File: config.mk
export PLATFORM = ihp-sg13g2
export DESIGN_NAME = pong_game_ctrl_flat
export DESIGN_NICKNAME = d
export VERILOG_FILES = /design/src/rtl/pong_pkg.sv /design/src/rtl/pong_game_ctrl_if.sv /design/src/rtl/pong_frame_tick.sv /design/src/rtl/pong_game_ctrl.sv /design/src/flat_wrapper.sv
export SDC_FILE = /design/constraint.sdc
export NUM_CORES = 1
export LEC_CHECK = 0
export BUFFER_PORTS_ARGS = -buffer_cell sg13g2_buf_2
export CAP_MARGIN = 10
export CORE_ASPECT_RATIO = 0.75
export CORE_MARGIN = 17
export CORE_UTILIZATION = 60
export CTS_CLUSTER_SIZE = 6
export DETAILED_ROUTE_END_ITERATION = 7
export PLACE_DENSITY = 0.86
export SLEW_MARGIN = 20
export SYNTH_ARGS = -nofsm -noshare
export SYNTH_HDL_FRONTEND = slang
export SYNTH_SLANG_ARGS = --single-unit
File: constraint.sdc
create_clock -name clk -period 2.7 [get_ports clk]
set_clock_uncertainty 0.1 [all_clocks]
set_input_delay 0.54 -clock clk [delete_from_list [all_inputs] [get_ports clk]]
set_output_delay 0.54 -clock clk [all_outputs]
set_load 0.03 [all_outputs]
File: src/rtl/pong_pkg.sv
// Shared types and constants for the pong game controller and datapath.
package pong_pkg;

  localparam int SCORE_W  = 8;
  localparam int SPEED_W  = 4;
  localparam int CNT_W    = 8;
  localparam int CENTER_X = 320;
  localparam int CENTER_Y = 240;

  typedef enum logic [2:0] {
    IDLE  = 3'd0,
    SERVE = 3'd1,
    PLAY  = 3'd2,
    POINT = 3'd3,
    OVER  = 3'd4
  } state_t;

  // Scores stick at the top of their range instead of wrapping.
  function automatic logic [SCORE_W-1:0] sat_inc(input logic [SCORE_W-1:0] v);
    return (v == {SCORE_W{1'b1}}) ? v : v + SCORE_W'(1);
  endfunction

endpackage

File: src/rtl/pong_game_ctrl_if.sv
// Strobe/status bundle between the playfield logic (master) and the game controller (slave).
interface pong_game_ctrl_if;
  import pong_pkg::*;

  logic               vsync;
  logic               start;
  logic               p1_point;
  logic               p2_point;
  logic               paddle_hit;
  logic               ball_run;
  logic               ball_center;
  logic               serve_left;
  logic [SPEED_W-1:0] ball_speed;
  logic [SCORE_W-1:0] score1;
  logic [SCORE_W-1:0] score2;
  logic               game_over;
  logic               winner;
  logic [2:0]         state;

  modport master (
    output vsync, start, p1_point, p2_point, paddle_hit,
    input  ball_run, ball_center, serve_left, ball_speed,
           score1, score2, game_over, winner, state
  );

  modport slave (
    input  vsync, start, p1_point, p2_point, paddle_hit,
    output ball_run, ball_center, serve_left, ball_speed,
           score1, score2, game_over, winner, state
  );

endinterface

File: src/rtl/pong_frame_tick.sv
// vsync two-flop synchroniser and rising-edge detector; frame_tick is one clk wide,
// registered, and appears 3 clk after the vsync rise.
module pong_frame_tick (
  input  logic clk,
  input  logic reset,
  input  logic vsync,
  output logic frame_tick
);

  logic [1:0] sync_reg;
  logic       prev_reg;
  logic       tick_reg;

  always_ff @(posedge clk or posedge reset) begin
    if (reset) begin
      sync_reg <= 2'b00;
      prev_reg <= 1'b0;
      tick_reg <= 1'b0;
    end else begin
      sync_reg <= {sync_reg[0], vsync};
      prev_reg <= sync_reg[1];
      tick_reg <= sync_reg[1] & ~prev_reg;
    end
  end

  assign frame_tick = tick_reg;

endmodule

File: src/rtl/pong_game_ctrl.sv
// Pong match sequencer: match flow, scores, serve direction and ball speed.
// Define PONG_RALLY_SPEEDUP_EN to speed the ball up as a rally lengthens.
module pong_game_ctrl
  import pong_pkg::*;
#(
  parameter int WIN_SCORE       = 11,
  parameter int SERVE_FRAMES    = 60,
  parameter int POINT_FRAMES    = 90,
  parameter int BALL_SPEED      = 8,
  parameter int SPEED_STEP_HITS = 4,
  parameter int MAX_SPEED       = 12
) (
  input  logic             clk,
  input  logic             reset,
  pong_game_ctrl_if.slave  bus
);

  localparam logic [CNT_W-1:0]   SERVE_LAST = CNT_W'(SERVE_FRAMES - 1);
  localparam logic [CNT_W-1:0]   POINT_LAST = CNT_W'(POINT_FRAMES - 1);
  localparam logic [SCORE_W-1:0] WIN_VAL    = SCORE_W'(WIN_SCORE);
  localparam logic [SPEED_W-1:0] BASE_SPEED = SPEED_W'(BALL_SPEED);

  state_t             state_reg, state_next;
  logic [CNT_W-1:0]   frame_cnt_reg;
  logic [SCORE_W-1:0] score1_reg, score2_reg;
  logic               serve_left_reg, winner_reg;
  logic               ball_run_reg, ball_center_reg, game_over_reg;
  logic               ball_run_next, ball_center_next, game_over_next;
  logic               frame_tick;
  logic               serve_done, point_done, any_point, win_reached;

  pong_frame_tick u_frame_tick (
    .clk        (clk),
    .reset      (reset),
    .vsync      (bus.vsync),
    .frame_tick (frame_tick)
  );

  assign serve_done  = frame_tick && (frame_cnt_reg == SERVE_LAST);
  assign point_done  = frame_tick && (frame_cnt_reg == POINT_LAST);
  assign any_point   = bus.p1_point | bus.p2_point;
  assign win_reached = (score1_reg == WIN_VAL) || (score2_reg == WIN_VAL);

  always_ff @(posedge clk or posedge reset) begin
    if (reset) state_reg <= IDLE;
    else       state_reg <= state_next;
  end

  always_comb begin
    state_next = state_reg;
    case (state_reg)
      IDLE:    if (bus.start) state_next = SERVE;
      SERVE:   if (serve_done) state_next = PLAY;
      PLAY:    if (any_point) state_next = POINT;
      POINT:   if (point_done) state_next = win_reached ? OVER : SERVE;
      OVER:    if (bus.start) state_next = SERVE;
      default: state_next = IDLE;
    endcase
  end

  // Outputs follow the registered state, so they lag a transition by one clk.
  always_comb begin
    ball_run_next    = (state_reg == PLAY);
    ball_center_next = (state_reg != PLAY);
    game_over_next   = (state_reg == OVER);
  end

  always_ff @(posedge clk or posedge reset) begin
    if (reset) begin
      ball_run_reg    <= 1'b0;
      ball_center_reg <= 1'b1;
      game_over_reg   <= 1'b0;
    end else begin
      ball_run_reg    <= ball_run_next;
      ball_center_reg <= ball_center_next;
      game_over_reg   <= game_over_next;
    end
  end

  always_ff @(posedge clk or posedge reset) begin
    if (reset) begin
      frame_cnt_reg  <= '0;
      score1_reg     <= '0;
      score2_reg     <= '0;
      serve_left_reg <= 1'b0;
      winner_reg     <= 1'b0;
    end else begin
      case (state_reg)
        IDLE, OVER: begin
          if (bus.start) begin
            frame_cnt_reg  <= '0;
            score1_reg     <= '0;
            score2_reg     <= '0;
            serve_left_reg <= 1'b0;
          end
        end
        SERVE: begin
          if (frame_tick) frame_cnt_reg <= serve_done ? '0 : frame_cnt_reg + CNT_W'(1);
        end
        PLAY: begin
          // Serve goes toward whoever conceded; p1 wins a simultaneous strobe.
          if (bus.p1_point) begin
            score1_reg     <= sat_inc(score1_reg);
            serve_left_reg <= 1'b1;
            frame_cnt_reg  <= '0;
          end else if (bus.p2_point) begin
            score2_reg     <= sat_inc(score2_reg);
            serve_left_reg <= 1'b0;
            frame_cnt_reg  <= '0;
          end
        end
        POINT: begin
          if (frame_tick) frame_cnt_reg <= point_done ? '0 : frame_cnt_reg + CNT_W'(1);
          if (point_done && win_reached) winner_reg <= (score2_reg == WIN_VAL);
        end
        default: ;
      endcase
    end
  end

`ifdef PONG_RALLY_SPEEDUP_EN
  localparam logic [7:0]         HIT_LAST  = 8'(SPEED_STEP_HITS - 1);
  localparam logic [SPEED_W-1:0] TOP_SPEED = SPEED_W'(MAX_SPEED);

  logic [7:0]         hit_cnt_reg;
  logic [SPEED_W-1:0] speed_reg;

  always_ff @(posedge clk or posedge reset) begin
    if (reset) begin
      hit_cnt_reg <= '0;
      speed_reg   <= BASE_SPEED;
    end else if (state_reg == PLAY) begin
      if (any_point) begin
        hit_cnt_reg <= '0;
        speed_reg   <= BASE_SPEED;
      end else if (bus.paddle_hit) begin
        if (hit_cnt_reg == HIT_LAST) begin
          hit_cnt_reg <= '0;
          if (speed_reg < TOP_SPEED) speed_reg <= speed_reg + SPEED_W'(1);
        end else begin
          hit_cnt_reg <= hit_cnt_reg + 8'd1;
        end
      end
    end
  end

  assign bus.ball_speed = speed_reg;
`else
  logic unused_speedup;
  assign unused_speedup = ^{bus.paddle_hit, 8'(SPEED_STEP_HITS), 8'(MAX_SPEED)};
  assign bus.ball_speed = BASE_SPEED;
`endif

  assign bus.state       = state_reg;
  assign bus.score1      = score1_reg;
  assign bus.score2      = score2_reg;
  assign bus.serve_left  = serve_left_reg;
  assign bus.winner      = winner_reg;
  assign bus.ball_run    = ball_run_reg;
  assign bus.ball_center = ball_center_reg;
  assign bus.game_over   = game_over_reg;

endmodule

File: src/flat_wrapper.sv
// flat-port wrapper written by rule: the top's interface ports become plain ports
module pong_game_ctrl_flat import pong_pkg::*;
#(
  parameter int WIN_SCORE       = 11,
  parameter int SERVE_FRAMES    = 60,
  parameter int POINT_FRAMES    = 90,
  parameter int BALL_SPEED      = 8,
  parameter int SPEED_STEP_HITS = 4,
  parameter int MAX_SPEED       = 12
)
  (clk, reset, bus_vsync, bus_start, bus_p1_point, bus_p2_point, bus_paddle_hit, bus_ball_run, bus_ball_center, bus_serve_left, bus_ball_speed, bus_score1, bus_score2, bus_game_over, bus_winner, bus_state);
  pong_game_ctrl_if bus_i ();
  input  logic clk;
  input  logic reset;
  input wire logic [$bits(bus_i.vsync)-1:0] bus_vsync;
  input wire logic [$bits(bus_i.start)-1:0] bus_start;
  input wire logic [$bits(bus_i.p1_point)-1:0] bus_p1_point;
  input wire logic [$bits(bus_i.p2_point)-1:0] bus_p2_point;
  input wire logic [$bits(bus_i.paddle_hit)-1:0] bus_paddle_hit;
  output wire logic [$bits(bus_i.ball_run)-1:0] bus_ball_run;
  output wire logic [$bits(bus_i.ball_center)-1:0] bus_ball_center;
  output wire logic [$bits(bus_i.serve_left)-1:0] bus_serve_left;
  output wire logic [$bits(bus_i.ball_speed)-1:0] bus_ball_speed;
  output wire logic [$bits(bus_i.score1)-1:0] bus_score1;
  output wire logic [$bits(bus_i.score2)-1:0] bus_score2;
  output wire logic [$bits(bus_i.game_over)-1:0] bus_game_over;
  output wire logic [$bits(bus_i.winner)-1:0] bus_winner;
  output wire logic [$bits(bus_i.state)-1:0] bus_state;
  assign bus_i.vsync = bus_vsync;
  assign bus_i.start = bus_start;
  assign bus_i.p1_point = bus_p1_point;
  assign bus_i.p2_point = bus_p2_point;
  assign bus_i.paddle_hit = bus_paddle_hit;
  assign bus_ball_run = bus_i.ball_run;
  assign bus_ball_center = bus_i.ball_center;
  assign bus_serve_left = bus_i.serve_left;
  assign bus_ball_speed = bus_i.ball_speed;
  assign bus_score1 = bus_i.score1;
  assign bus_score2 = bus_i.score2;
  assign bus_game_over = bus_i.game_over;
  assign bus_winner = bus_i.winner;
  assign bus_state = bus_i.state;
  pong_game_ctrl #(.WIN_SCORE(WIN_SCORE), .SERVE_FRAMES(SERVE_FRAMES), .POINT_FRAMES(POINT_FRAMES), .BALL_SPEED(BALL_SPEED), .SPEED_STEP_HITS(SPEED_STEP_HITS), .MAX_SPEED(MAX_SPEED)) u_core (.clk(clk), .reset(reset), .bus(bus_i));
endmodule
## Word level (Yosys, flattened, before mapping)

Index checks and enable logic that the tools add are counted.

| word-level totals | value |
|---|---|
| flip-flop bits (word level) | 36 |
| word-level logic and storage cells | 80 |
| bits in writable memories | 0 |
| input bits | 7 |
| bits in read-only memories | 0 |
| memories | 0 |
| output and inout bits | 28 |
| bits in latches | 0 |

| cells by class | value |
|---|---|
| equality and inequality tests | 23 |
| bitwise gates (word level) | 3 |
| mux-type cells | 25 |
| multiply operators | 0 |
| add/sub/neg operators | 3 |
| $lt $le $gt $ge | 0 |
| reduce and logical (&&, ||, !) cells | 14 |
| div/mod/pow operators | 0 |
| shift-type cells | 0 |

Operators by type and width:

| operator | count |
|---|---|
| $mux W8 | 12 |
| $pmux W8 S2 | 2 |
| $pmux W8 S4 | 1 |
| $add A8 B1 Y8 const B | 3 |
| $eq A8 B4 Y1 const B | 2 |
| $eq A8 B8 Y1 const B | 2 |
| $ne A2 B2 Y1 const B | 8 |
| $mux W3 | 5 |
| $pmux W3 S4 | 1 |
| $reduce_and A5 Y1 | 2 |
| $eq A8 B6 Y1 const B | 1 |
| $eq A8 B7 Y1 const B | 1 |
| $reduce_and A4 Y1 | 2 |
| $eq A3 B2 Y1 const B | 2 |
| $ne A2 B1 Y1 const B | 3 |
| $reduce_bool A4 Y1 | 1 |
| $eq A3 B1 Y1 const B | 1 |
| $eq A3 B3 Y1 const B | 1 |
| $logic_and A1 B1 Y1 | 3 |
| $logic_not A3 Y1 | 1 |
| $mux W1 | 3 |
| $ne A3 B2 Y1 const B | 1 |
| $ne A3 B3 Y1 const B | 1 |
| $reduce_and A3 Y1 | 1 |
| other kinds (8) | 8 |

## Longest topological paths before layout

| logic depth | value |
|---|---|
| depth in word-level cells | 5 |
| gate-level depth with buffers | 6 |
| depth with buffers taken out | 6 |

## By module

Synthesis repeated with hierarchy kept, for this count alone.

| second synthesis, totals | value |
|---|---|
| cell total of the unflattened synthesis | 217 |
| area total of the unflattened synthesis | 3508.9 um^2 |

By module, submodules not included:

| module | cells each | seq. area each (um^2) | area each (um^2) | times used |
|---|---|---|---|---|
| pong_game_ctrl | 211 | 1567.6 | 3294.8 | 1 |
| pong_frame_tick | 6 | 196.0 | 214.1 | 1 |

## Worst setup path before layout

No wires, ideal clock.

| path | value |
|---|---|
| path kind | input to register |
| start point | in bus_p1_point |
| end point | reg u_core.score2_reg[2] (netlist: u_core.bus.score2[2]) |
| slack | 1316 ps |
| path buffers | 1 |
| data required time | 2483 ps |
| library setup time | 117 ps |
| cell stages on the path | 6 |
| arrival | 1167 ps |
| cells stage by stage | inv_1 > nand3_1 > a221oi_1 > buf_4 > and2_1 > a21o_1 |

| between the ends | value |
|---|---|
| cells in the longest elaborated chain, start to end | 2 |

Ends and longest elaborated chain:

| what | RTL line | RTL |
|---|---|---|
| start: declaration | flat_wrapper.sv:17 | `input wire logic [$bits(bus_i.p1_point)-1:0] bus_p1_point;` |
| $ne A2 B2 Y1 (no source line) | n/a |  |
| $reduce_and A5 Y1 (no source line) | n/a |  |
| end signal: assignment | pong_game_ctrl.sv:107 | `score2_reg <= sat_inc(score2_reg);` |
| end: declaration | pong_game_ctrl.sv:25 | `logic [SCORE_W-1:0] score1_reg, score2_reg;` |

Every way passes these cells.
A chain may end at the register's enable or synchronous reset.

## Worst setup path in the final report

| path | value |
|---|---|
| start point | reg u_core.state_reg[1] (netlist: u_core.bus.state[1]) |
| end point | reg u_core.score2_reg[4] (netlist: u_core.bus.score2[4]) |

| between the ends | value |
|---|---|
| cells in the longest elaborated chain, start to end | 4 |
| elaborated cells on any way between the ends | 11 |

Ends and longest elaborated chain:

| what | RTL line | RTL |
|---|---|---|
| start: declaration | pong_game_ctrl.sv:23 | `state_t state_reg, state_next;` |
| start signal: assignment | pong_game_ctrl.sv:46 | `else state_reg <= state_next;` |
| $eq A3 B3 Y1 / $logic_not A3 Y1 (equally long branches) | pong_game_ctrl.sv:88 | `case (state_reg)` |
| $reduce_or A2 Y1 (no source line) | n/a |  |
| $ne A2 B1 Y1 (no source line) / $reduce_bool A2 Y1 (equally long branches) | n/a |  |
| $reduce_and A5 Y1 (no source line) | n/a |  |

Several ways; a longest one is shown, not always the timed one.

==> flow_metrics.tcl <==
set metrics [dict create \
    status "completed" \
    avgSynthCellArea_um2 15.73 \
    fp.dieW_um 121.7 \
    timing.rr.end "u_core.bus.score2[4]" \
    n_tap_cell 0 \
    synth_top_area_share_pct 50.97 \
    ys_seq_area_share_pct 50.97 \
    max_cap_viol_count 0 \
    root_buffer "buf_4" \
    fin_crit_sh_pct 59.34 \
    initial_core_util_pct 65.49 \
    cts.hold.buffers_added 0 \
    irDropWorstVdd_mv 3.266 \
    row_count 16 \
    leakage_nw 108.4 \
    startpoint_type "flop" \
    fin_util_pct 73.63 \
    postCtsSetupBuffers 0 \
    r2r_slack_ps 1100 \
    max_freq_mhz 624.2 \
    grt_overflow 0 \
    hold_viol 0 \
    grt_setup_unrepaired "no" \
    drcViolationCount 0 \
    powerDensity_nw_per_um2 352.9 \
    portBuffers 29 \
    cpLargestDelayFamily "compound AO/OA/AOI/OAI gates" \
    ys_seq_elements 36 \
    clock_sinks 36 \
    grt_pass1_wl_um 10400 \
    route.metal4.wl_um 268 \
    hold_depth 0 \
    wl_per_cell_um 24.23 \
    design_area_um2 3890 \
    required_ps 2710 \
    crit_chain "nor2b_2 -> nand3_1 -> a221oi_1 -> o21ai_1 -> a21o_1" \
    criticalPathCategory "reg -> reg" \
    wl_metal2_um 3080 \
    place.gp.congestion 0.5040 \
    antenna_left 0 \
    final_nets 271 \
    ys_top_cells_by_area "dfrbpq_1, o21ai_1, a21oi_1, nand2_1, nor2_1" \
    ctsLongestPathBuffers 2 \
    clk_pin_slew_ps 40 \
    hold_start "u_core.u_frame_tick.sync_reg[0]" \
    setup_viol 0 \
    yosys_warnings 1 \
    drv_fanout 0 \
    drt_iter0_markers 90 \
    antenna_found_initial 0 \
    min_path_type "reg -> reg" \
    syn_area_um2 3460 \
    endpoint_kind "flop" \
    clock_latency_ps 230 \
    h-tree-depth 3 \
    worstRegToRegCells 5 \
    slowest_stage "a221oi_1" \
    ys_types 32 \
    grt_max_degree 9 \
    grt_pass1_vias 1706 \
    rr_startpoint "u_core.bus.state[1]" \
    tns_ps 0 \
    synthToLayoutAreaGrowth_pct 12.43 \
    insertedDiodeCount 0 \
    synth_area_leader_cell "dfrbpq_1" \
    dr_wl_metal3_um 3094 \
    cts_buffers 9 \
    cts.repair.resized 0 \
    layout-drive-gt1-share_pct 16.54 \
    crit_buf_inv 0 \
    core-area_um2 5284 \
    synthesis.instances 220 \
    whs_endpoint "u_core.u_frame_tick.sync_reg[1]" \
    worstPathMaxFanout 8 \
    cp_slowest_stage_delay_ps 500 \
    cts_tree "built" \
    place_area_um2 3738 \
    drtPass1Iterations 4 \
    via_count 1704 \
    viasPerCell 6.406 \
    grtUsageTotal_pct 7.923 \
    die_area_um2 12140 \
    die_h_um 99.77 \
    hpwl_um 4790 \
    drv_slew 0 \
    worstPathArrival_ps 1610 \
    worst_pin_slew_ps 550.8 \
    relSlewSlack_pct 78.03 \
    fin_crit_ps 1602 \
    wirelength_um 6444 \
    ioPinCount 35 \
]
[synthesized netlist by cell type (all sizes together)]
cell	n
o21ai	30
nand3b	3
nor2b	12
nor2	15
or4	1
nand2b	8
inv	16
nand4	5
mux2	2
dfrbpq	36
and3	2
or3	1
or2	1
a221oi	2
a21o	7
and2	9
a21oi	18
nor4	3
tiehi	1
nand2	17
tielo	1
a22oi	5
buf	7
and4	3
nand3	9
nor3	6
[final cells by class]
class	instances	area, µm²
tie	4	29.03
clock inverter	4	21.77
clock buffer	9	130.6
sequential	36	1764
timing repair buffer	38	328.4
inverter	16	88.91
multi-input combinational	159	1528
fill	241	1393
[cell usage in the layout (no fill, tap or decap), types with 2 or more instances in the layout]
master / count
a21oi_2: 2
nor2b_1: 11
a21oi_1: 16
nor3_1: 6
a221oi_1: 2
and3_1: 2
nand2b_1: 7
o21ai_1: 30
tielo: 3
nor4_1: 3
nor2_1: 15
inv_1: 19
buf_1: 9
buf_2: 29
a22oi_1: 5
nand3_1: 9
nand2_1: 17
a21o_1: 7
mux2_1: 2
and2_1: 9
dfrbpq_1: 36
nand3b_1: 3
and4_1: 2
nand4_1: 5
buf_4: 9
[power breakdown]
group / internal [mW] / total, mW / switching (mW)
logic: 0.0908 / 0.250 / 0.159
clock network: 0.126 / 0.254 / 0.127
registers: 0.812 / 0.869 / 0.0577
total: 1.03 / 1.37 / 0.344
[layer usage]
layer	vias up	GRT usage, %	share of wire (%)
Metal1	880	-	-
Metal2	760	18.30	48
Metal3	64	13.89	48
Metal4	0	0	4.2
Metal5	-	0	0
[worst max-delay path by stage]
stage                        startpoint                endpoint  slack [ps]  cells after the start
floorplan                         reset  u_core.bus.ball_center        1230                      1
global placement           bus_p1_point    u_core.bus.score2[2]         960                      6
detailed placement         bus_p1_point    u_core.bus.score2[2]         910                      6
CTS                 u_core.bus.state[1]    u_core.bus.score2[4]        1120                      5
global route        u_core.bus.state[1]    u_core.bus.score2[4]         990                      5
finish              u_core.bus.state[1]    u_core.bus.score2[4]        1100                      5
[cell families after synthesis]
logic type / count (synthesis) / synth area share [%]
AOI/OAI and AO/OA: 62 / 17.88
buffers and inverters: 23 / 4.458
DFF: 36 / 50.97
muxes: 2 / 1.049
other: 2 / 0.4195
and+or+nand+nor: 95 / 25.22
[per-stage QoR]
step / power [mW] / cells / hold WS (ps) / worst slack [ps]
2_1_floorplan: 1.048 / 222 / 83.58 / 1227
3_3_place_gp: 1.112 / 253 / 90.66 / 957.1
3_5_place_dp: 1.124 / 253 / 88.72 / 910.1
4_1_cts: 1.376 / 266 / 102.5 / 1123
5_1_grt: 1.432 / 266 / 105.7 / 987.8
6_report: 1.373 / 266 / 100.2 / 1098
(Power assumes the default switching activity.)
